The PDK used here is ASAP7 with modified .lib files: the timing, capacitance and power values were changed, while the .lef, .gds and wire RC files are unchanged. All results below are for the modified .lib, and differ from what the original PDK gives.

===== src/rtl/mips32_run_control.sv =====
// ---------------------------------------------------------------------------
// mips32_run_control
//
// Run controller for one or more simulated MIPS32 cores. On a start request
// it holds the cores in reset for a fixed number of cycles, then enables
// them and counts run cycles. Each core is stopped individually when it
// reports a halt. The run ends when every core has halted, or with a
// timeout flag when the cycle budget runs out. An abort returns the
// controller to idle at any point.
//
// Parameters
//   NUM_CORES    number of controlled cores (>= 1)
//   RESET_CYCLES cycles core_rst_n is held low before the run (>= 1)
//   MAX_CYCLES   run-cycle budget (1 .. 2^CNT_WIDTH-1)
//   CNT_WIDTH    width of the run-cycle counter
//
// Ports
//   clock        single clock, rising edge
//   reset_n      synchronous active-low reset
//   start        launch a run (level sampled in IDLE and DONE)
//   abort        cancel a run and return to IDLE
//   halt_in      per-core halt indication, only looked at in RUN
//   core_rst_n   active-low reset driven to the cores
//   core_en      per-core clock enable
//   cycle_count  run cycles elapsed (0 in the first RUN cycle)
//   halted_mask  sticky per-core halted flags
//   busy         high in RST_HOLD or RUN
//   done         high in DONE
//   timeout      high in DONE when the budget was exhausted
//
// Every output comes straight from a flop: the next-state logic computes
// the next value of each output from the next state.
// ---------------------------------------------------------------------------
module mips32_run_control #(
  parameter int NUM_CORES    = 1,
  parameter int RESET_CYCLES = 2,
  parameter int MAX_CYCLES   = 9,
  parameter int CNT_WIDTH    = 16
) (
  input  logic                 clock,
  input  logic                 reset_n,
  input  logic                 start,
  input  logic                 abort,
  input  logic [NUM_CORES-1:0] halt_in,
  output logic                 core_rst_n,
  output logic [NUM_CORES-1:0] core_en,
  output logic [CNT_WIDTH-1:0] cycle_count,
  output logic [NUM_CORES-1:0] halted_mask,
  output logic                 busy,
  output logic                 done,
  output logic                 timeout
);

  typedef enum logic [1:0] {
    IDLE     = 2'd0,
    RST_HOLD = 2'd1,
    RUN      = 2'd2,
    DONE     = 2'd3
  } state_t;

  localparam int HOLD_W = (RESET_CYCLES > 1) ? $clog2(RESET_CYCLES) : 1;
  localparam logic [HOLD_W-1:0]    HOLD_LAST = HOLD_W'(RESET_CYCLES - 1);
  localparam logic [CNT_WIDTH-1:0] CNT_LAST  = CNT_WIDTH'(MAX_CYCLES - 1);

  state_t                 state_reg, state_next;
  logic [HOLD_W-1:0]      hold_reg, hold_next;
  logic [CNT_WIDTH-1:0]   count_reg, count_next;
  logic [NUM_CORES-1:0]   mask_reg, mask_next;
  logic [NUM_CORES-1:0]   en_reg, en_next;
  logic                   rst_n_reg, rst_n_next;
  logic                   busy_reg, busy_next;
  logic                   done_reg, done_next;
  logic                   timeout_reg, timeout_next;
  logic [NUM_CORES-1:0]   mask_upd;

  // State and output registers
  always_ff @(posedge clock) begin
    if (!reset_n) begin
      state_reg   <= IDLE;
      hold_reg    <= '0;
      count_reg   <= '0;
      mask_reg    <= '0;
      en_reg      <= '0;
      rst_n_reg   <= 1'b0;
      busy_reg    <= 1'b0;
      done_reg    <= 1'b0;
      timeout_reg <= 1'b0;
    end else begin
      state_reg   <= state_next;
      hold_reg    <= hold_next;
      count_reg   <= count_next;
      mask_reg    <= mask_next;
      en_reg      <= en_next;
      rst_n_reg   <= rst_n_next;
      busy_reg    <= busy_next;
      done_reg    <= done_next;
      timeout_reg <= timeout_next;
    end
  end

  // Next-state and next-output logic
  always_comb begin
    state_next   = state_reg;
    hold_next    = hold_reg;
    count_next   = count_reg;
    mask_next    = mask_reg;
    timeout_next = timeout_reg;

    // A halt only counts for a core that is still enabled; en_reg is zero
    // outside RUN, so halt_in is ignored there automatically.
    mask_upd = mask_reg | (halt_in & en_reg);

    unique case (state_reg)
      IDLE, DONE: begin
        if (start) begin
          state_next   = RST_HOLD;
          hold_next    = '0;
          count_next   = '0;
          mask_next    = '0;
          timeout_next = 1'b0;
        end
      end
      RST_HOLD: begin
        if (hold_reg == HOLD_LAST) begin
          state_next = RUN;
        end else begin
          hold_next = hold_reg + HOLD_W'(1);
        end
      end
      RUN: begin
        mask_next = mask_upd;
        // Completion is tested before the budget so that a final halt on
        // the last budget cycle is reported as a clean finish.
        if (&mask_upd) begin
          state_next   = DONE;
          timeout_next = 1'b0;
        end else if (count_reg == CNT_LAST) begin
          state_next   = DONE;
          timeout_next = 1'b1;
        end else begin
          count_next = count_reg + CNT_WIDTH'(1);
        end
      end
      default: state_next = IDLE;
    endcase

    // Abort overrides start and any RUN exit; counter and mask freeze.
    if (abort && state_reg != IDLE) begin
      state_next   = IDLE;
      hold_next    = hold_reg;
      count_next   = count_reg;
      mask_next    = mask_reg;
      timeout_next = 1'b0;
    end

    // Outputs for the coming cycle. mask_next is already zero when RUN is
    // entered from RST_HOLD, so ~mask_next covers both entry and staying.
    en_next    = (state_next == RUN) ? ~mask_next : '0;
    rst_n_next = (state_next == RUN) || (state_next == DONE);
    busy_next  = (state_next == RST_HOLD) || (state_next == RUN);
    done_next  = (state_next == DONE);
  end

  assign core_rst_n  = rst_n_reg;
  assign core_en     = en_reg;
  assign cycle_count = count_reg;
  assign halted_mask = mask_reg;
  assign busy        = busy_reg;
  assign done        = done_reg;
  assign timeout     = timeout_reg;

endmodule


===== config.mk =====
export PLATFORM = asap7
export DESIGN_NAME = mips32_run_control
export DESIGN_NICKNAME = d
export VERILOG_FILES = /design/src/rtl/mips32_run_control.sv
export SDC_FILE = /design/constraint.sdc
export NUM_CORES = 1
export LEC_CHECK = 0
export CAP_MARGIN = 40
export CORE_MARGIN = 0.75
export CORE_UTILIZATION = 35
export CORNER = TC
export CTS_CLUSTER_DIAMETER = 8
export DETAILED_ROUTE_END_ITERATION = 8
export DONT_BUFFER_PORTS = 1
export PLACE_DENSITY_LB_ADDON = 0.05
export SLEW_MARGIN = 20
export SYNTH_ARGS = -nofsm -noshare
export SYNTH_HDL_FRONTEND = slang
export SYNTH_SLANG_ARGS = --single-unit
export TC_NLDM_LIB_FILES = /design/modified/asap7sc7p5t_AO_RVT_TT_nldm_211120.lib /design/modified/asap7sc7p5t_INVBUF_RVT_TT_nldm_220122.lib /design/modified/asap7sc7p5t_OA_RVT_TT_nldm_211120.lib /design/modified/asap7sc7p5t_SIMPLE_RVT_TT_nldm_211120.lib /design/modified/asap7sc7p5t_SEQ_RVT_TT_nldm_220123.lib

===== constraint.sdc =====
# times in ps, capacitances in fF
create_clock -name clock -period 620 [get_ports clock]
set_input_delay 124 -clock clock [delete_from_list [all_inputs] [get_ports clock]]
set_output_delay 124 -clock clock [all_outputs]
set_load 0.5 [all_outputs]

===== asap7_excerpts/config.mk =====
# From asap7/config.mk (excerpt)
# The design's config.mk overrides what is set with ?=.
export DONT_USE_CELLS          = *x1p*_ASAP7* *xp*_ASAP7*
export DONT_USE_CELLS          += SDF* ICG*
export MIN_ROUTING_LAYER       ?= M2
export MIN_CLK_ROUTING_LAYER   ?= M4
export MAX_ROUTING_LAYER       ?= M7

===== asap7_excerpts/tech.lef =====
# From asap7/lef/asap7_tech_1x_201209.lef (excerpt)
LAYER M1
  TYPE ROUTING ;
  DIRECTION VERTICAL ;
  PITCH 0.036 ;
  WIDTH 0.018 ;
END M1
LAYER M2
  TYPE ROUTING ;
  DIRECTION HORIZONTAL ;
  WIDTH 0.018 ;
  PITCH 0.045 0.036 ;
END M2
LAYER M3
  TYPE ROUTING ;
  DIRECTION VERTICAL ;
  PITCH 0.036 ;
  WIDTH 0.018 ;
END M3
LAYER M4
  TYPE ROUTING ;
  DIRECTION HORIZONTAL ;
  PITCH 0.048 ;
  WIDTH 0.024 ;
END M4
LAYER M5
  TYPE ROUTING ;
  DIRECTION VERTICAL ;
  PITCH 0.048 ;
  WIDTH 0.024 ;
END M5
LAYER M6
  TYPE ROUTING ;
  DIRECTION HORIZONTAL ;
  PITCH 0.064 ;
  WIDTH 0.032 ;
END M6
LAYER M7
  TYPE ROUTING ;
  DIRECTION VERTICAL ;
  PITCH 0.064 ;
  WIDTH 0.032 ;
  TYPE ROUTING ;
  DIRECTION VERTICAL ;
END M7
# From asap7/lef/asap7sc7p5t_28_R_1x_220121a.lef (excerpt)
SITE asap7sc7p5t
  CLASS CORE ;
  SIZE 0.054 BY 0.270 ;
END asap7sc7p5t

===== asap7_excerpts/setRC.tcl =====
# From asap7/setRC.tcl (excerpt)
# kohm/um and fF/um, for estimates until the routed wires are extracted.
set_layer_rc -layer M2 -resistance 4.62311E-02 -capacitance 1.84542E-01
set_layer_rc -layer M3 -resistance 3.63251E-02 -capacitance 1.53955E-01
set_layer_rc -layer M4 -resistance 2.03083E-02 -capacitance 1.89434E-01
set_layer_rc -layer M5 -resistance 1.93005E-02 -capacitance 1.71593E-01
set_layer_rc -layer M6 -resistance 1.18619E-02 -capacitance 1.76146E-01
set_layer_rc -layer M7 -resistance 1.25311E-02 -capacitance 1.47030E-01
set_wire_rc -signal -resistance 3.23151E-02 -capacitance 1.73323E-01
set_wire_rc -clock -resistance 5.13971E-02 -capacitance 1.44549E-01

===== asap7_excerpts/modified/cells.lib =====
/* modified .lib: these are not the original PDK's values */
/* An excerpt, not the whole library; the values are the modified ones that the flow read. Cells:
   for some kinds of gate, the type with the most total area after synthesis of the first run. It
   also covers part of the worst setup path after layout of the first run. Delay tables are given
   for some arcs of that path, cut to the rows and columns near its slews and loads. The other
   tables are samples, cut to their first index points. All files have the units and conditions of
   the first. Everything else is left out. */
/* /design/modified/asap7sc7p5t_AO_RVT_TT_nldm_211120.lib (modified) */
library (asap7sc7p5t_AO_RVT_TT_nldm_211120) {
  delay_model : table_lookup;
  capacitive_load_unit (1,ff);
  leakage_power_unit : "1pW";
  time_unit : "1ps";
  voltage_unit : "1V";
  input_threshold_pct_fall : 50;
  input_threshold_pct_rise : 50;
  nom_voltage : 0.7;
  output_threshold_pct_fall : 50;
  output_threshold_pct_rise : 50;
  slew_lower_threshold_pct_fall : 10;
  slew_lower_threshold_pct_rise : 10;
  slew_upper_threshold_pct_fall : 90;
  slew_upper_threshold_pct_rise : 90;
  lu_table_template (delay_template_7x7_x1) {
    variable_1 : input_net_transition;
    variable_2 : total_output_net_capacitance;
  }
  power_lut_template (power_template_7x7_x1) {
    variable_1 : input_transition_time;
    variable_2 : total_output_net_capacitance;
  }
  cell (AO31x2_ASAP7_75t_R) {
    area : 0.23328;
    leakage_power () {
      value : 338.203;
    }
    pin (Y) {
      direction : output;
      function : "(A1 * A2 * A3) + (B)";
      timing () {
        related_pin : "A1";
        timing_sense : positive_unate;
        timing_type : combinational;
        cell_rise (delay_template_7x7_x1) {
          index_1 ("5, 10, 20");
          index_2 ("1.44, 2.88, 5.76");
          values ( \
            "28.8058, 33.9457, 42.8511", \
            "30.6914, 35.8207, 44.7258", \
            "34.888, 40.0117, 48.9047" \
          );
        }
      }
      internal_power () {
        related_pin : "B";
        when : "(!A1 * !A2 * !A3)";
        rise_power (power_template_7x7_x1) {
          index_1 ("5, 10, 20");
          index_2 ("1.44, 2.88");
          values ( \
            "0.144439, 0.152926", \
            "0.13543, 0.143389", \
            "0.125459, 0.130804" \
          );
        }
      }
    }
    pin (A1) {
      direction : input;
      capacitance : 0.985728;
      rise_capacitance : 0.974977;
      fall_capacitance : 0.985728;
    }
    pin (A2) {
      direction : input;
      capacitance : 0.917537;
      rise_capacitance : 0.917537;
      fall_capacitance : 0.915801;
    }
    pin (A3) {
      direction : input;
      capacitance : 0.908379;
      rise_capacitance : 0.908379;
      fall_capacitance : 0.905851;
    }
    pin (B) {
      direction : input;
      capacitance : 0.81148;
      rise_capacitance : 0.81148;
      fall_capacitance : 0.810386;
    }
  }
}
/* /design/modified/asap7sc7p5t_INVBUF_RVT_TT_nldm_220122.lib (modified) */
library (asap7sc7p5t_INVBUF_RVT_TT_nldm_211120) {
  lu_table_template (delay_template_7x7_x1) {
    variable_1 : input_net_transition;
    variable_2 : total_output_net_capacitance;
  }
  cell (BUFx2_ASAP7_75t_R) {
    area : 0.0729;
    leakage_power () {
      value : 241.474;
    }
    pin (Y) {
      direction : output;
      function : "A";
      timing () {
        related_pin : "A";
        timing_sense : positive_unate;
        timing_type : combinational;
        cell_rise (delay_template_7x7_x1) {
          index_1 ("5, 10, 20");
          index_2 ("1.44, 2.88, 5.76");
          values ( \
            "21.0811, 25.2085, 32.646", \
            "23.294, 27.3347, 34.9085", \
            "27.3155, 31.3834, 38.7882" \
          );
        }
      }
    }
    pin (A) {
      direction : input;
      capacitance : 0.395366;
      rise_capacitance : 0.395366;
      fall_capacitance : 0.39533;
    }
  }
  cell (INVx1_ASAP7_75t_R) {
    area : 0.04374;
    leakage_power () {
      value : 81.3425;
    }
    pin (Y) {
      direction : output;
      function : "!A";
      timing () {
        related_pin : "A";
        timing_sense : negative_unate;
        timing_type : combinational;
        cell_rise (delay_template_7x7_x1) {
          index_1 ("5, 10");
          index_2 ("0.72, 1.44, 2.88");
          values ( \
            "12.571, 17.9111, 28.3474", \
            "15.8328, 21.1409, 31.5095" \
          );
        }
      }
    }
    pin (A) {
      direction : input;
      capacitance : 0.477345;
      rise_capacitance : 0.477345;
      fall_capacitance : 0.477128;
    }
  }
}
/* /design/modified/asap7sc7p5t_OA_RVT_TT_nldm_211120.lib (modified) */
library (asap7sc7p5t_OA_RVT_TT_nldm_211120) {
  lu_table_template (delay_template_7x7_x1) {
    variable_1 : input_net_transition;
    variable_2 : total_output_net_capacitance;
  }
  cell (OA21x2_ASAP7_75t_R) {
    area : 0.10206;
    leakage_power () {
      value : 362.757;
    }
    pin (Y) {
      direction : output;
      function : "(A1 * B) + (A2 * B)";
      timing () {
        related_pin : "A2";
        timing_sense : positive_unate;
        timing_type : combinational;
        cell_rise (delay_template_7x7_x1) {
          index_1 ("40, 80, 160");
          index_2 ("1.44, 2.88");
          values ( \
            "55.1288, 61.9311", \
            "67.9146, 74.7687", \
            "85.0669, 92.3024" \
          );
        }
      }
    }
    pin (A1) {
      direction : input;
      capacitance : 0.410466;
      rise_capacitance : 0.404887;
      fall_capacitance : 0.410466;
    }
    pin (A2) {
      direction : input;
      capacitance : 0.432819;
      rise_capacitance : 0.432104;
      fall_capacitance : 0.432819;
    }
    pin (B) {
      direction : input;
      capacitance : 0.423764;
      rise_capacitance : 0.423764;
      fall_capacitance : 0.418182;
    }
  }
}
/* /design/modified/asap7sc7p5t_SIMPLE_RVT_TT_nldm_211120.lib (modified) */
library (asap7sc7p5t_SIMPLE_RVT_TT_nldm_211120) {
  lu_table_template (delay_template_7x7_x1) {
    variable_1 : input_net_transition;
    variable_2 : total_output_net_capacitance;
  }
  power_lut_template (power_template_7x7_x1) {
    variable_1 : input_transition_time;
    variable_2 : total_output_net_capacitance;
  }
  cell (AND3x1_ASAP7_75t_R) {
    area : 0.08748;
    leakage_power () {
      value : 125.95;
    }
    pin (Y) {
      direction : output;
      function : "(A * B * C)";
      timing () {
        related_pin : "A";
        timing_sense : positive_unate;
        timing_type : combinational;
        cell_rise (delay_template_7x7_x1) {
          index_1 ("5, 10, 20");
          index_2 ("0.72, 1.44");
          values ( \
            "28.9122, 33.905", \
            "30.6227, 35.6779", \
            "34.4059, 39.3158" \
          );
        }
      }
      internal_power () {
        related_pin : "C";
        rise_power (power_template_7x7_x1) {
          index_1 ("5, 10");
          index_2 ("0.72, 1.44");
          values ( \
            "0.124033, 0.129444", \
            "0.119955, 0.125117" \
          );
        }
      }
    }
    pin (A) {
      direction : input;
      capacitance : 0.483599;
      rise_capacitance : 0.483064;
      fall_capacitance : 0.483599;
    }
    pin (B) {
      direction : input;
      capacitance : 0.453472;
      rise_capacitance : 0.453472;
      fall_capacitance : 0.443703;
    }
    pin (C) {
      direction : input;
      capacitance : 0.452878;
      rise_capacitance : 0.452878;
      fall_capacitance : 0.442207;
    }
  }
  cell (NAND2x1_ASAP7_75t_R) {
    area : 0.08748;
    leakage_power () {
      value : 114.044;
    }
    pin (Y) {
      direction : output;
      function : "(!A) + (!B)";
      timing () {
        related_pin : "A";
        timing_sense : negative_unate;
        timing_type : combinational;
        cell_rise (delay_template_7x7_x1) {
          index_1 ("5, 10");
          index_2 ("0.72, 1.44, 2.88");
          values ( \
            "19.3014, 24.8148, 35.5684", \
            "22.492, 28.1864, 38.9041" \
          );
        }
      }
    }
    pin (A) {
      direction : input;
      capacitance : 0.762441;
      rise_capacitance : 0.762441;
      fall_capacitance : 0.734558;
    }
    pin (B) {
      direction : input;
      capacitance : 0.762555;
      rise_capacitance : 0.761409;
      fall_capacitance : 0.762555;
    }
  }
  cell (NOR2x1_ASAP7_75t_R) {
    area : 0.08748;
    leakage_power () {
      value : 126.377;
    }
    pin (Y) {
      direction : output;
      function : "(!A * !B)";
    }
    pin (A) {
      direction : input;
      capacitance : 0.781061;
      rise_capacitance : 0.75172;
      fall_capacitance : 0.781061;
    }
    pin (B) {
      direction : input;
      capacitance : 0.7934;
      rise_capacitance : 0.7934;
      fall_capacitance : 0.791474;
    }
  }
  cell (NOR3x1_ASAP7_75t_R) {
    area : 0.16038;
    pin (Y) {
      direction : output;
      function : "(!A * !B * !C)";
      timing () {
        related_pin : "C";
        timing_sense : negative_unate;
        timing_type : combinational;
        cell_rise (delay_template_7x7_x1) {
          index_1 ("20, 40");
          index_2 ("0.72, 1.44");
          values ( \
            "28.9076, 34.419", \
            "34.4827, 40.717" \
          );
        }
      }
    }
    pin (A) {
      direction : input;
      capacitance : 1.02636;
      rise_capacitance : 1.02636;
      fall_capacitance : 1.02395;
    }
    pin (B) {
      direction : input;
      capacitance : 0.997004;
      rise_capacitance : 0.957037;
      fall_capacitance : 0.997004;
    }
    pin (C) {
      direction : input;
      capacitance : 0.963456;
      rise_capacitance : 0.919269;
      fall_capacitance : 0.963456;
    }
  }
  cell (OR3x1_ASAP7_75t_R) {
    area : 0.08748;
    leakage_power () {
      value : 148.18;
    }
    pin (Y) {
      direction : output;
      function : "(A) + (B) + (C)";
      timing () {
        related_pin : "B";
        timing_sense : positive_unate;
        timing_type : combinational;
        cell_fall (delay_template_7x7_x1) {
          index_1 ("40, 80");
          index_2 ("5.76, 11.52");
          values ( \
            "75.3281, 101.336", \
            "85.4546, 111.788" \
          );
        }
      }
      timing () {
        related_pin : "C";
        timing_sense : positive_unate;
        timing_type : combinational;
        cell_fall (delay_template_7x7_x1) {
          index_1 ("40, 80, 160");
          index_2 ("1.44, 2.88, 5.76");
          values ( \
            "52.3295, 60.4441, 74.4072", \
            "59.7207, 68.1171, 82.3228", \
            "70.7061, 79.5663, 94.2971" \
          );
        }
      }
    }
    pin (A) {
      direction : input;
      capacitance : 0.573764;
      rise_capacitance : 0.573764;
      fall_capacitance : 0.57173;
    }
    pin (B) {
      direction : input;
      capacitance : 0.53647;
      rise_capacitance : 0.525491;
      fall_capacitance : 0.53647;
    }
    pin (C) {
      direction : input;
      capacitance : 0.536748;
      rise_capacitance : 0.524744;
      fall_capacitance : 0.536748;
    }
  }
  cell (OR4x1_ASAP7_75t_R) {
    area : 0.10206;
    pin (Y) {
      direction : output;
      function : "(A) + (B) + (C) + (D)";
      timing () {
        related_pin : "A";
        timing_sense : positive_unate;
        timing_type : combinational;
        cell_fall (delay_template_7x7_x1) {
          index_1 ("80, 160");
          index_2 ("1.44, 2.88, 5.76, 11.52");
          values ( \
            "72.7661, 82.2483, 97.7299, 124.842", \
            "90.8132, 100.13, 115.564, 142.89" \
          );
        }
      }
    }
    pin (A) {
      direction : input;
      capacitance : 0.57829;
      rise_capacitance : 0.57829;
      fall_capacitance : 0.574723;
    }
    pin (B) {
      direction : input;
      capacitance : 0.535299;
      rise_capacitance : 0.524842;
      fall_capacitance : 0.535299;
    }
    pin (C) {
      direction : input;
      capacitance : 0.531344;
      rise_capacitance : 0.520918;
      fall_capacitance : 0.531344;
    }
    pin (D) {
      direction : input;
      capacitance : 0.550215;
      rise_capacitance : 0.538148;
      fall_capacitance : 0.550215;
    }
  }
  cell (XOR2x2_ASAP7_75t_R) {
    area : 0.16038;
    leakage_power () {
      value : 375.693;
    }
    pin (Y) {
      direction : output;
      function : "(A * !B) + (!A * B)";
      timing () {
        related_pin : "A";
        timing_sense : positive_unate;
        timing_type : combinational;
        when : "!B";
        cell_rise (delay_template_7x7_x1) {
          index_1 ("5, 10, 20");
          index_2 ("1.44, 2.88");
          values ( \
            "31.8043, 37.1982", \
            "33.4698, 38.86", \
            "36.558, 41.9231" \
          );
        }
      }
    }
    pin (A) {
      direction : input;
      capacitance : 0.994504;
      rise_capacitance : 0.906279;
      fall_capacitance : 0.994504;
    }
    pin (B) {
      direction : input;
      capacitance : 1.04979;
      rise_capacitance : 1.04979;
      fall_capacitance : 1.04148;
    }
  }
}
/* /design/modified/asap7sc7p5t_SEQ_RVT_TT_nldm_220123.lib (modified) */
library (asap7sc7p5t_SEQ_RVT_TT_nldm_220123) {
  lu_table_template (delay_template_7x7) {
    variable_1 : input_net_transition;
    variable_2 : total_output_net_capacitance;
  }
  power_lut_template (passive_power_template_7x1) {
    variable_1 : input_transition_time;
  }
  cell (DFFHQNx1_ASAP7_75t_R) {
    area : 0.2916;
    leakage_power () {
      value : 367.579;
    }
    pin (QN) {
      direction : output;
      function : "IQN";
      timing () {
        related_pin : "CLK";
        timing_sense : non_unate;
        timing_type : rising_edge;
        cell_fall (delay_template_7x7) {
          index_1 ("20, 40, 80, 160");
          index_2 ("1.44, 2.88, 5.76, 11.52");
          values ( \
            "98.4817, 113.199, 135.2, 171.722", \
            "108.446, 123.16, 145.165, 181.714", \
            "122.14, 136.862, 158.88, 195.413", \
            "140.608, 155.324, 177.343, 213.904" \
          );
        }
      }
    }
    pin (CLK) {
      direction : input;
      capacitance : 0.479483;
      rise_capacitance : 0.479212;
      fall_capacitance : 0.479483;
      internal_power () {
        when : "(!D * !QN)";
        fall_power (passive_power_template_7x1) {
          index_1 ("5, 10");
          values ( \
            "0.728773, 0.724414" \
          );
        }
      }
    }
    pin (D) {
      direction : input;
      capacitance : 0.56441;
      rise_capacitance : 0.56441;
      fall_capacitance : 0.561263;
    }
    ff (IQN,IQNN) {
      clocked_on : "CLK";
      next_state : "!D";
    }
  }
}

Results with the modified .lib:
-- Use of the excerpt's cells after synthesis of the first run
- instances and area (library cell ; count ; area (µm²)):
    DFFHQNx1 ; 24 ; 6.998
    AO31x2 ; 7 ; 1.633
    AND3x1 ; 16 ; 1.400
    INVx1 ; 30 ; 1.312
    OR3x1 ; 13 ; 1.137
    NOR2x1 ; 11 ; 0.962
    BUFx2 ; 13 ; 0.948
    OA21x2 ; 9 ; 0.919
    OR4x1 ; 6 ; 0.612
    NAND2x1 ; 6 ; 0.525
    NOR3x1 ; 1 ; 0.160
    XOR2x2 ; 1 ; 0.160
    other types (15) ; 55 ; 6.182
    all cells ; 192 ; 22.949

-- Worst setup path after layout of the first run, arc by arc
Loads are pin plus wire capacitance. Wire resistance can move a delay away from a plain table lookup.
- path kind: reg2reg
- launch clock arrival: 62.0 ps
- arc by arc (library cell ; arc ; edges ; wire delay to the input (ps) ; slew at the input (ps) ; fanout ; load (fF) ; arc delay (ps)):
    DFFHQNx1 ; CLK to QN ; rise to fall ; 0.0 ; 57.0 ; 7 ; 4.66 ; 142.4
    OR4x1 ; A to Y ; fall to fall ; 0.2 ; 86.0 ; 4 ; 3.56 ; 87.0
    OR3x1 ; B to Y ; fall to fall ; 0.4 ; 48.8 ; 11 ; 8.47 ; 88.9
    OR3x1 ; C to Y ; fall to fall ; 1.8 ; 91.4 ; 2 ; 1.56 ; 62.0
    NOR3x1 ; C to Y ; fall to rise ; 0.1 ; 26.2 ; 1 ; 0.50 ; 28.9
    OA21x2 ; A2 to Y ; rise to rise ; 0.0 ; 40.3 ; 1 ; 0.66 ; 51.5
- arrival: 525.3 ps
- data required time: 659.4 ps
- slack: 134.1 ps

Results with the modified .lib:
==> results of run 1 <==
==> cell usage in the layout, fill, tap and decap left out <==
| cell | netlist | routed |
|---|---|---|
| OA31x2 | 3 | 3 |
| INVx2 | 0 | 1 |
| INVx1 | 30 | 30 |
| AO21x1 | 12 | 12 |
| DFFHQNx1 | 24 | 24 |
| XOR2x2 | 1 | 1 |
| AND2x2 | 8 | 8 |
| NOR2x1 | 11 | 11 |
| AND4x1 | 5 | 5 |
| OA211x2 | 1 | 1 |
| AO31x2 | 7 | 7 |
| OR5x1 | 1 | 1 |
| NAND3x1 | 2 | 2 |
| NAND2x1 | 6 | 6 |
| AOI22x1 | 1 | 1 |
| BUFx2 | 13 | 3 |
| OR3x1 | 13 | 13 |
| BUFx3 | 1 | 2 |
| NOR3x1 | 1 | 1 |
| OAI21x1 | 3 | 3 |
| AOI21x1 | 6 | 6 |
| OR2x2 | 3 | 3 |
| OA22x2 | 1 | 1 |
| OR4x1 | 6 | 6 |
| AND3x1 | 16 | 16 |
| OA21x2 | 9 | 9 |
| AND5x1 | 5 | 5 |
==> kinds of logic (layout without fill, tap and decap cells) <==
group | count (synthesis) | after routing | synth area share (%)
buffers and inverters | 47 | 36 | 12.1
XOR/XNOR | 1 | 1 | 0.699
AND/OR/NAND/NOR | 77 | 77 | 31.8
flip-flops | 24 | 24 | 30.5
AO/OA/AOI/OAI | 43 | 43 | 24.9
==> per-stage QoR <==
stage	cells	setup WS (ps)	util (%)	power (uW)	area, sq um
final	239	134	37.5	91.5	23.6
after CTS	239	136	37.5	92.2	23.6
after global routing	239	114	37.5	94.6	23.6
after global placement	235	149	37.1	73.4	23.3
after floorplan	192	187	-	73.3	22.9
after detailed placement	235	143	37.1	73.4	23.3
==> routing by layer <==
| layer | vias up | GRT usage (%) |
|---|---|---|
| M7 | - | 0 |
| M6 | 0 | 0 |
| M5 | 0 | 1.53 |
| M4 | 19 | 2.15 |
| M3 | 73 | 13.3 |
| M2 | 874 | 14.5 |
| M1 | 634 | - |
==> power breakdown <==
part           total, uW  leakage (uW)  internal [uW]  switching, uW
Combinational       11.1        0.0213           5.18           5.90
Clock               20.8      0.000444           5.99           14.8
Sequential          59.6       0.00844           58.9          0.741
Total               91.5        0.0302           70.1           21.4
==> cell type report <==
class	count	area, sq um	area share [%]
Clock buffer	3	0.219	0.926
Tap cell	58	1.69	7.16
Inverter	30	1.31	5.56
Clock inverter	1	0.0583	0.247
Multi-Input combinational cell	121	13.2	55.7
Sequential cell	24	7.00	29.6
Timing Repair Buffer	2	0.175	0.741
==> path summary, 6_finish.rpt <==
check / from / end / slack [ps] / cells after the start
worst max-delay path: cycle_count[0] / cycle_count[13] / 134 / 5
worst max register to register: cycle_count[0] / cycle_count[13] / 134 / 5
worst min register to register: cycle_count[3] / cycle_count[3] / 99 / 1
worst min-delay path: reset_n / cycle_count[1] / 48 / 1
==> impl_metrics.toml, run 1 <==
[outcome]
status = "finished clean"

[pwr]
power_density_nw_per_um2 = 3870
peakVddDrop_uv = 749
p_leak_uw = 0.0302

[setup_path]
worst_path_max_delay_cell = "DFFHQNx1"
crit_arrival_ps = 525
critPathMaxFanout = 11
cp_data_required_time_ps = 659
path_delay_family = "simple AND/OR/NAND/NOR gates"
crit_path_cell_trace = "OR4x1 -> OR3x1 -> OR3x1 -> NOR3x1 -> OA21x2"
path_buf_inv = 0
cpMostUsedCell = "OR3x1"
start_kind = "flip-flop"
critPathCaptureType = "flip-flop"
crit_type = "flip-flop to flip-flop"
cpPeakStageDelay_ps = 142

[sta]
worst_slew_pin_slew_ps = 166
fin_skew_ps = 7.57
max_freq_mhz = 2060
finalCriticalPeriod_ps = 486
rsz0062_at_grt = "false"
hold_ws_ps = 48.0
finalSetupViolations = 0
hold_violations = 0
max_slew_margin_pct = 48.2
slew_viol_final = 0
finalSetupTns_ps = 0
min_period_over_period_pct = 78.4

[logic_synthesis]
synth_nets = 197
yosysTopAreaCell = "DFFHQNx1"
synth_area_leaders = "DFFHQNx1 (30%), AO31x2 (7.1%), AND3x1 (6.1%), INVx1 (5.7%), OR3x1 (5.0%)"
yosysMostFrequentCell = "INVx1"
seq_area_frac_synth_pct = 30.5
synth_top_area_share_pct = 30.5
ys.flop_type = "DFFHQNx1"
synthCells = 192
ys_warn_count = 1
synth_cell_type_count = 27
async_flop_share_pct = 0
syn_area_sq_um = 22.9
syn_area_per_cell_sq_um = 0.120
synthTopCellsByCount = "INVx1 (30), DFFHQNx1 (24), AND3x1 (16)"
ys_ff_latch = 24

[clock_network]
clk_latency_ps = 63
numClockSinks = 24
cts_resized = 0
cts_tree = "built"
cts.reportedPaths.clkPinSlew_ps = 57
root_buffer = "BUFx2"
h-tree-depth = 1
numCtsBuffers = 3
clockBufferDepth = 2
hold_buffers = 0
cts_setup_buffers = 0

[die]
chipWidth_um = 9.60
initial_core_util_pct = 36.4
io_pins = 27
die-area_sq_um = 92.1
core_area_sq_um = 63.0
rows = 29
die_h_um = 9.60

[routing]
wl_m2_um = 199
m3WireLength_um = 220
vias = 1600
routed_via_density = 6.69
wl_m4_um = 33
drt-initial-drc-count = 22
drc = 0
highest_layer = "M5"
dr.pass1.iters = 2
avgRoutedWirePerCell_um = 1.97
antenna_left = 0
wirelength_um = 470

[grt]
overflow = 0
grt_use_total_pct = 6.50
grt_pass1_vias = 1502
grt_max_degree = 14
grt_pass1_wl_um = 741

[run]
maxCapViolations = 0

[place]
place_hpwl_um = 360
place_congestion = 0.525
io_buffers = 0

[cells_and_area]
largest_register_ffs = 16
fillers = 358
nNetsFinal = 187
n_antenna_cell = 0
final_layout_size_suffix_gt1_share_pct = 21.5
area_delta_synth_final_pct = 2.92

[hold_path]
min_path_type = "primary input to flip-flop"
Note: power is estimated with default switching activity, not from simulation.
==> run 2, diff against run 1 <==
- clock period: 620 -> 470 ps (I/O delays scaled with it)
Results with the modified .lib:
==> impl_metrics.toml, run 2 (synthesis results as in run 1) <==
[cells_and_area]
area_delta_synth_final_pct = 7.12
final_cell_mix = "INVx1 (30), DFFHQNx1 (24), AND3x1 (16), OR3x1 (13), BUFx3 (13)"
largest_register_ffs = 16
final_layout_size_suffix_gt1_share_pct = 26.0
nNetsFinal = 198
n_antenna_cell = 0
layout_commonest_cell = "INVx1"

[clock_network]
numCtsBuffers = 3
cts_resized = 0
hold_buffers = 0
clockBufferDepth = 2
numClockSinks = 24
cts_setup_buffers = 0
cts_tree = "built"
cts.reportedPaths.clkPinSlew_ps = 55
h-tree-depth = 1
root_buffer = "BUFx2"
clk_latency_ps = 62

[die]
rows = 29
die_h_um = 9.60
core_area_sq_um = 63.0
io_pins = 27
initial_core_util_pct = 36.4
die-area_sq_um = 92.1
chipWidth_um = 9.60

[setup_path]
cp_data_required_time_ps = 510
r2r-start = "cycle_count[3]"
critPathCaptureType = "flip-flop"
crit_type = "flip-flop to flip-flop"
r2r-end = "cycle_count[13]"
critPathMaxFanout = 11
start_kind = "flip-flop"
r2r_slack_ps = 15
crit_arrival_ps = 495
reg2reg_depth = 5

[sta]
finalSetupTns_ps = 0
fin_ws_ps = 15.0
max_freq_mhz = 2200
min_period_over_period_pct = 96.8
rsz0062_at_grt = "false"
worst_slew_pin_slew_ps = 106
max_slew_margin_pct = 66.8
finalSetupViolations = 0
hold_violations = 0
finalCriticalPeriod_ps = 455
fin_skew_ps = 5.77
slew_viol_final = 0

[pwr]
internal_power_uw = 93.1
power_uw = 121
switching_share_pct = 23.3
power.share.sequential_pct = 64.6
power_frac_clock_pct = 22.5
peakVddDrop_uv = 994
p_sw_uw = 28.3
p_leak_uw = 0.0339
power_density_nw_per_um2 = 4940
combPwrFrac_pct = 13.0

[routing]
antenna_left = 0
wirelength_um = 474
routed_via_density = 6.54
dr.pass1.iters = 3
drc = 0
wl_m2_um = 207
vias = 1636
wl_m4_um = 32
drt-initial-drc-count = 27
avgRoutedWirePerCell_um = 1.90
m3WireLength_um = 215

[hold_path]
holdPathEnd = "cycle_count[1]"
holdPathStages = 1
min_from = "reset_n"
min_path_type = "primary input to flip-flop"

[place]
post-place-ws_ps = 28.8
place_congestion = 0.550
place_hpwl_um = 367
io_buffers = 0

[run]
maxCapViolations = 0

[grt]
grt_max_degree = 14
overflow = 0
grt_pass1_vias = 1508
grt_pass1_wl_um = 720
grt_use_total_pct = 6.37

[outcome]
status = "finished clean"
## run 2: changes by cell type in the layout (fill, tap and decap cells not counted)
cell	previous run	this run
BUFx3	2	13
## run 2: through the flow
step / util, % / area [sq um] / cells / hold WS (ps)
5_1_grt: 39.0 / 24.6 / 250 / 12.6
3_3_place_gp: 38.6 / 24.3 / 246 / 98.2
6_report: 39.0 / 24.6 / 250 / 18.8
3_5_place_dp: 38.6 / 24.3 / 246 / 99.6
4_1_cts: 39.0 / 24.6 / 250 / 17.0
2_1_floorplan: - / 22.9 / 192 / 95.2
## run 2: cell type report
| class | count | area (sq um) |
|---|---|---|
| Fill cell | 349 | 38.4 |
| Clock inverter | 1 | 0.0583 |
| Multi-Input combinational cell | 121 | 13.2 |
| Inverter | 30 | 1.31 |
| Timing Repair Buffer | 13 | 1.14 |
| Sequential cell | 24 | 7.00 |
| Clock buffer | 3 | 0.219 |
| Tap cell | 58 | 1.69 |
## run 2: worst max path at each step
stage              startpoint         endpoint  cells after the start
4_1_cts        cycle_count[3]  cycle_count[13]                      5
3_3_place_gp   cycle_count[3]  cycle_count[13]                      5
2_1_floorplan  cycle_count[1]  cycle_count[11]                      7
5_1_grt        cycle_count[5]  cycle_count[13]                      5
3_5_place_dp   cycle_count[3]  cycle_count[13]                      5
6_report       cycle_count[3]  cycle_count[13]                      5
## run 2: routing by layer
layer	vias to the layer above	track usage, %	part of all wire, %
M4	14	2.15	6.8
M2	899	14.4	44
M1	656	-	-
M5	0	1.86	3.6
M3	67	12.5	45
M6	0	0	0
M7	-	0	0
## run 2: power groups by stage
stage | clock [uW] | combinational (uW) | sequential [uW]
6_report | 27.3 | 15.7 | 78.5
5_1_grt | 30.1 | 16.6 | 78.6
3_5_place_dp | 0 | 15.7 | 82.0
2_1_floorplan | 0 | 15.2 | 81.5
4_1_cts | 28.7 | 15.7 | 78.5
3_3_place_gp | 0 | 15.7 | 82.0
## run 2: worst max-delay path, stage by stage, from the launching register on
cell      delay (ps)
DFFHQNx1         122
OR4x1             79
OR3x1             88
OR3x1             62
NOR3x1            29
OA21x2            52
==> run 3, diff against run 2 <==
- CTS_CLUSTER_SIZE: unset -> 40
- clock period: 470 -> 370 ps (I/O delays scaled with it)
Results with the modified .lib:
==> impl_metrics.toml, run 3 (synthesis results as in run 1) <==
[hold_path]
holdPathStages = 2
min_path_type = "primary input to flip-flop"

[routing]
wl_m2_um = 197
drc = 0
m3WireLength_um = 244
wl_m4_um = 47
dr.pass1.iters = 3
antenna_left = 0
drt-initial-drc-count = 9
routed_via_density = 6.06
vias = 1854
wirelength_um = 504
avgRoutedWirePerCell_um = 1.65

[die]
die-area_sq_um = 92.1
rows = 29
chipWidth_um = 9.60
initial_core_util_pct = 36.4
io_pins = 27
core_area_sq_um = 63.0
die_h_um = 9.60

[cells_and_area]
nNetsFinal = 255
layout.cells.non_filler = 306
n_antenna_cell = 0
fillers = 356
area_delta_synth_final_pct = 36.5
final_cell_mix = "BUFx3 (56), INVx1 (29), DFFHQNx1 (24), AND3x1 (15), BUFx6f (13)"
final_layout_size_suffix_gt1_share_pct = 49.2
layout_commonest_cell = "BUFx3"
largest_register_ffs = 16

[sta]
worst_slew_pin_slew_ps = 67.7
finalSetupViolations = 23
finalCriticalPeriod_ps = 399
fin_ws_ps = -29.3
max_slew_margin_pct = 78.8
rsz0062_at_grt = "true"
max_freq_mhz = 2500
slew_viol_final = 0
fin_skew_ps = 6.34
min_period_over_period_pct = 108
hold_violations = 0

[setup_path]
crit_arrival_ps = 435
r2r_slack_ps = -29
critPathMaxFanout = 8
critPathCaptureType = "flip-flop"
cp_data_required_time_ps = 406
crit_type = "flip-flop to flip-flop"
start_kind = "flip-flop"
reg2reg_depth = 8

[pwr]
power_density_nw_per_um2 = 5200
p_leak_uw = 0.0574
power_uw = 163
peakVddDrop_uv = 1530

[clock_network]
cts.reportedPaths.clkPinSlew_ps = 52
clk_latency_ps = 61
cts_tree = "built"
numClockSinks = 24
numCtsBuffers = 3
h-tree-depth = 1
clockBufferDepth = 2
root_buffer = "BUFx2"

[grt]
grt_pass1_vias = 1721
overflow = 0
grt_max_degree = 13
grt_pass1_wl_um = 801
grt_use_total_pct = 7.04

[place]
dp_cells = 287
io_buffers = 0
place_hpwl_um = 401
place_congestion = 0.539

[run]
maxCapViolations = 0

[outcome]
violations = "negative setup slack"
status = "complete, but fails checks"
## run 3: area by class of cell
type                       instances  area, sq um  share of cell area, %
clock buffer                       3        0.219                  0.698
tap                               58         1.69                   5.40
timing repair buffer              70         6.87                   21.9
multi-input combinational        121         14.2                   45.4
inverter                          30         1.33                   4.24
sequential                        24         7.00                   22.3
## run 3: worst paths after layout
| path | from | endpoint |
|---|---|---|
| max | cycle_count[5] | cycle_count[9] |
| min | reset_n | hold_reg |
| max reg2reg | cycle_count[5] | cycle_count[9] |
| min reg2reg | cycle_count[9] | cycle_count[9] |
## run 3: critical path, cell delays in order (launching register included)
cell      delay (ps)
DFFHQNx1         112
BUFx3             31
AND4x1            36
AND5x1            54
BUFx3             30
NAND3x2           30
BUFx3             37
AO31x2            28
AOI21x1           17
## run 3: what timing repair did
item | CTS | global route
pin swaps | 16 | 17
setup endpoints to repair | 23 | 23
setup buffers | 7 | 8
resized for setup | 20 | 8
hold buffers | 0 | 1
hold endpoints to repair | 0 | 1
## run 3: through the flow
| step | setup WS, ps | util [%] | TNS, ps | instance area, sq um | hold WS (ps) |
|---|---|---|---|---|---|
| 2_1_floorplan | -52.9 | - | -314 | 23.6 | 95.2 |
| 5_1_grt | -38.0 | 49.7 | -621 | 31.3 | 10.8 |
| 3_5_place_dp | -35.4 | 45.1 | -449 | 28.4 | 84.8 |
| 4_1_cts | -30.0 | 47.9 | -377 | 30.2 | 1.50 |
| 6_report | -29.3 | 49.7 | -393 | 31.3 | 14.2 |
| 3_3_place_gp | -34.3 | 45.1 | -425 | 28.4 | 85.1 |
## run 3: report_power, final
part	internal (uW)	switching [uW]
sequential	98.6	0.759
combinational	18.7	12.5
clock	9.35	22.8
total	127	36.0
## run 3: layer usage
layer	vias up	global-route usage, %	part of all wire, %
M1	768	-	-
M2	999	15.2	39
M6	0	0	0
M5	0	1.67	2.8
M4	16	2.38	9.3
M7	-	0	0
M3	71	14.8	48
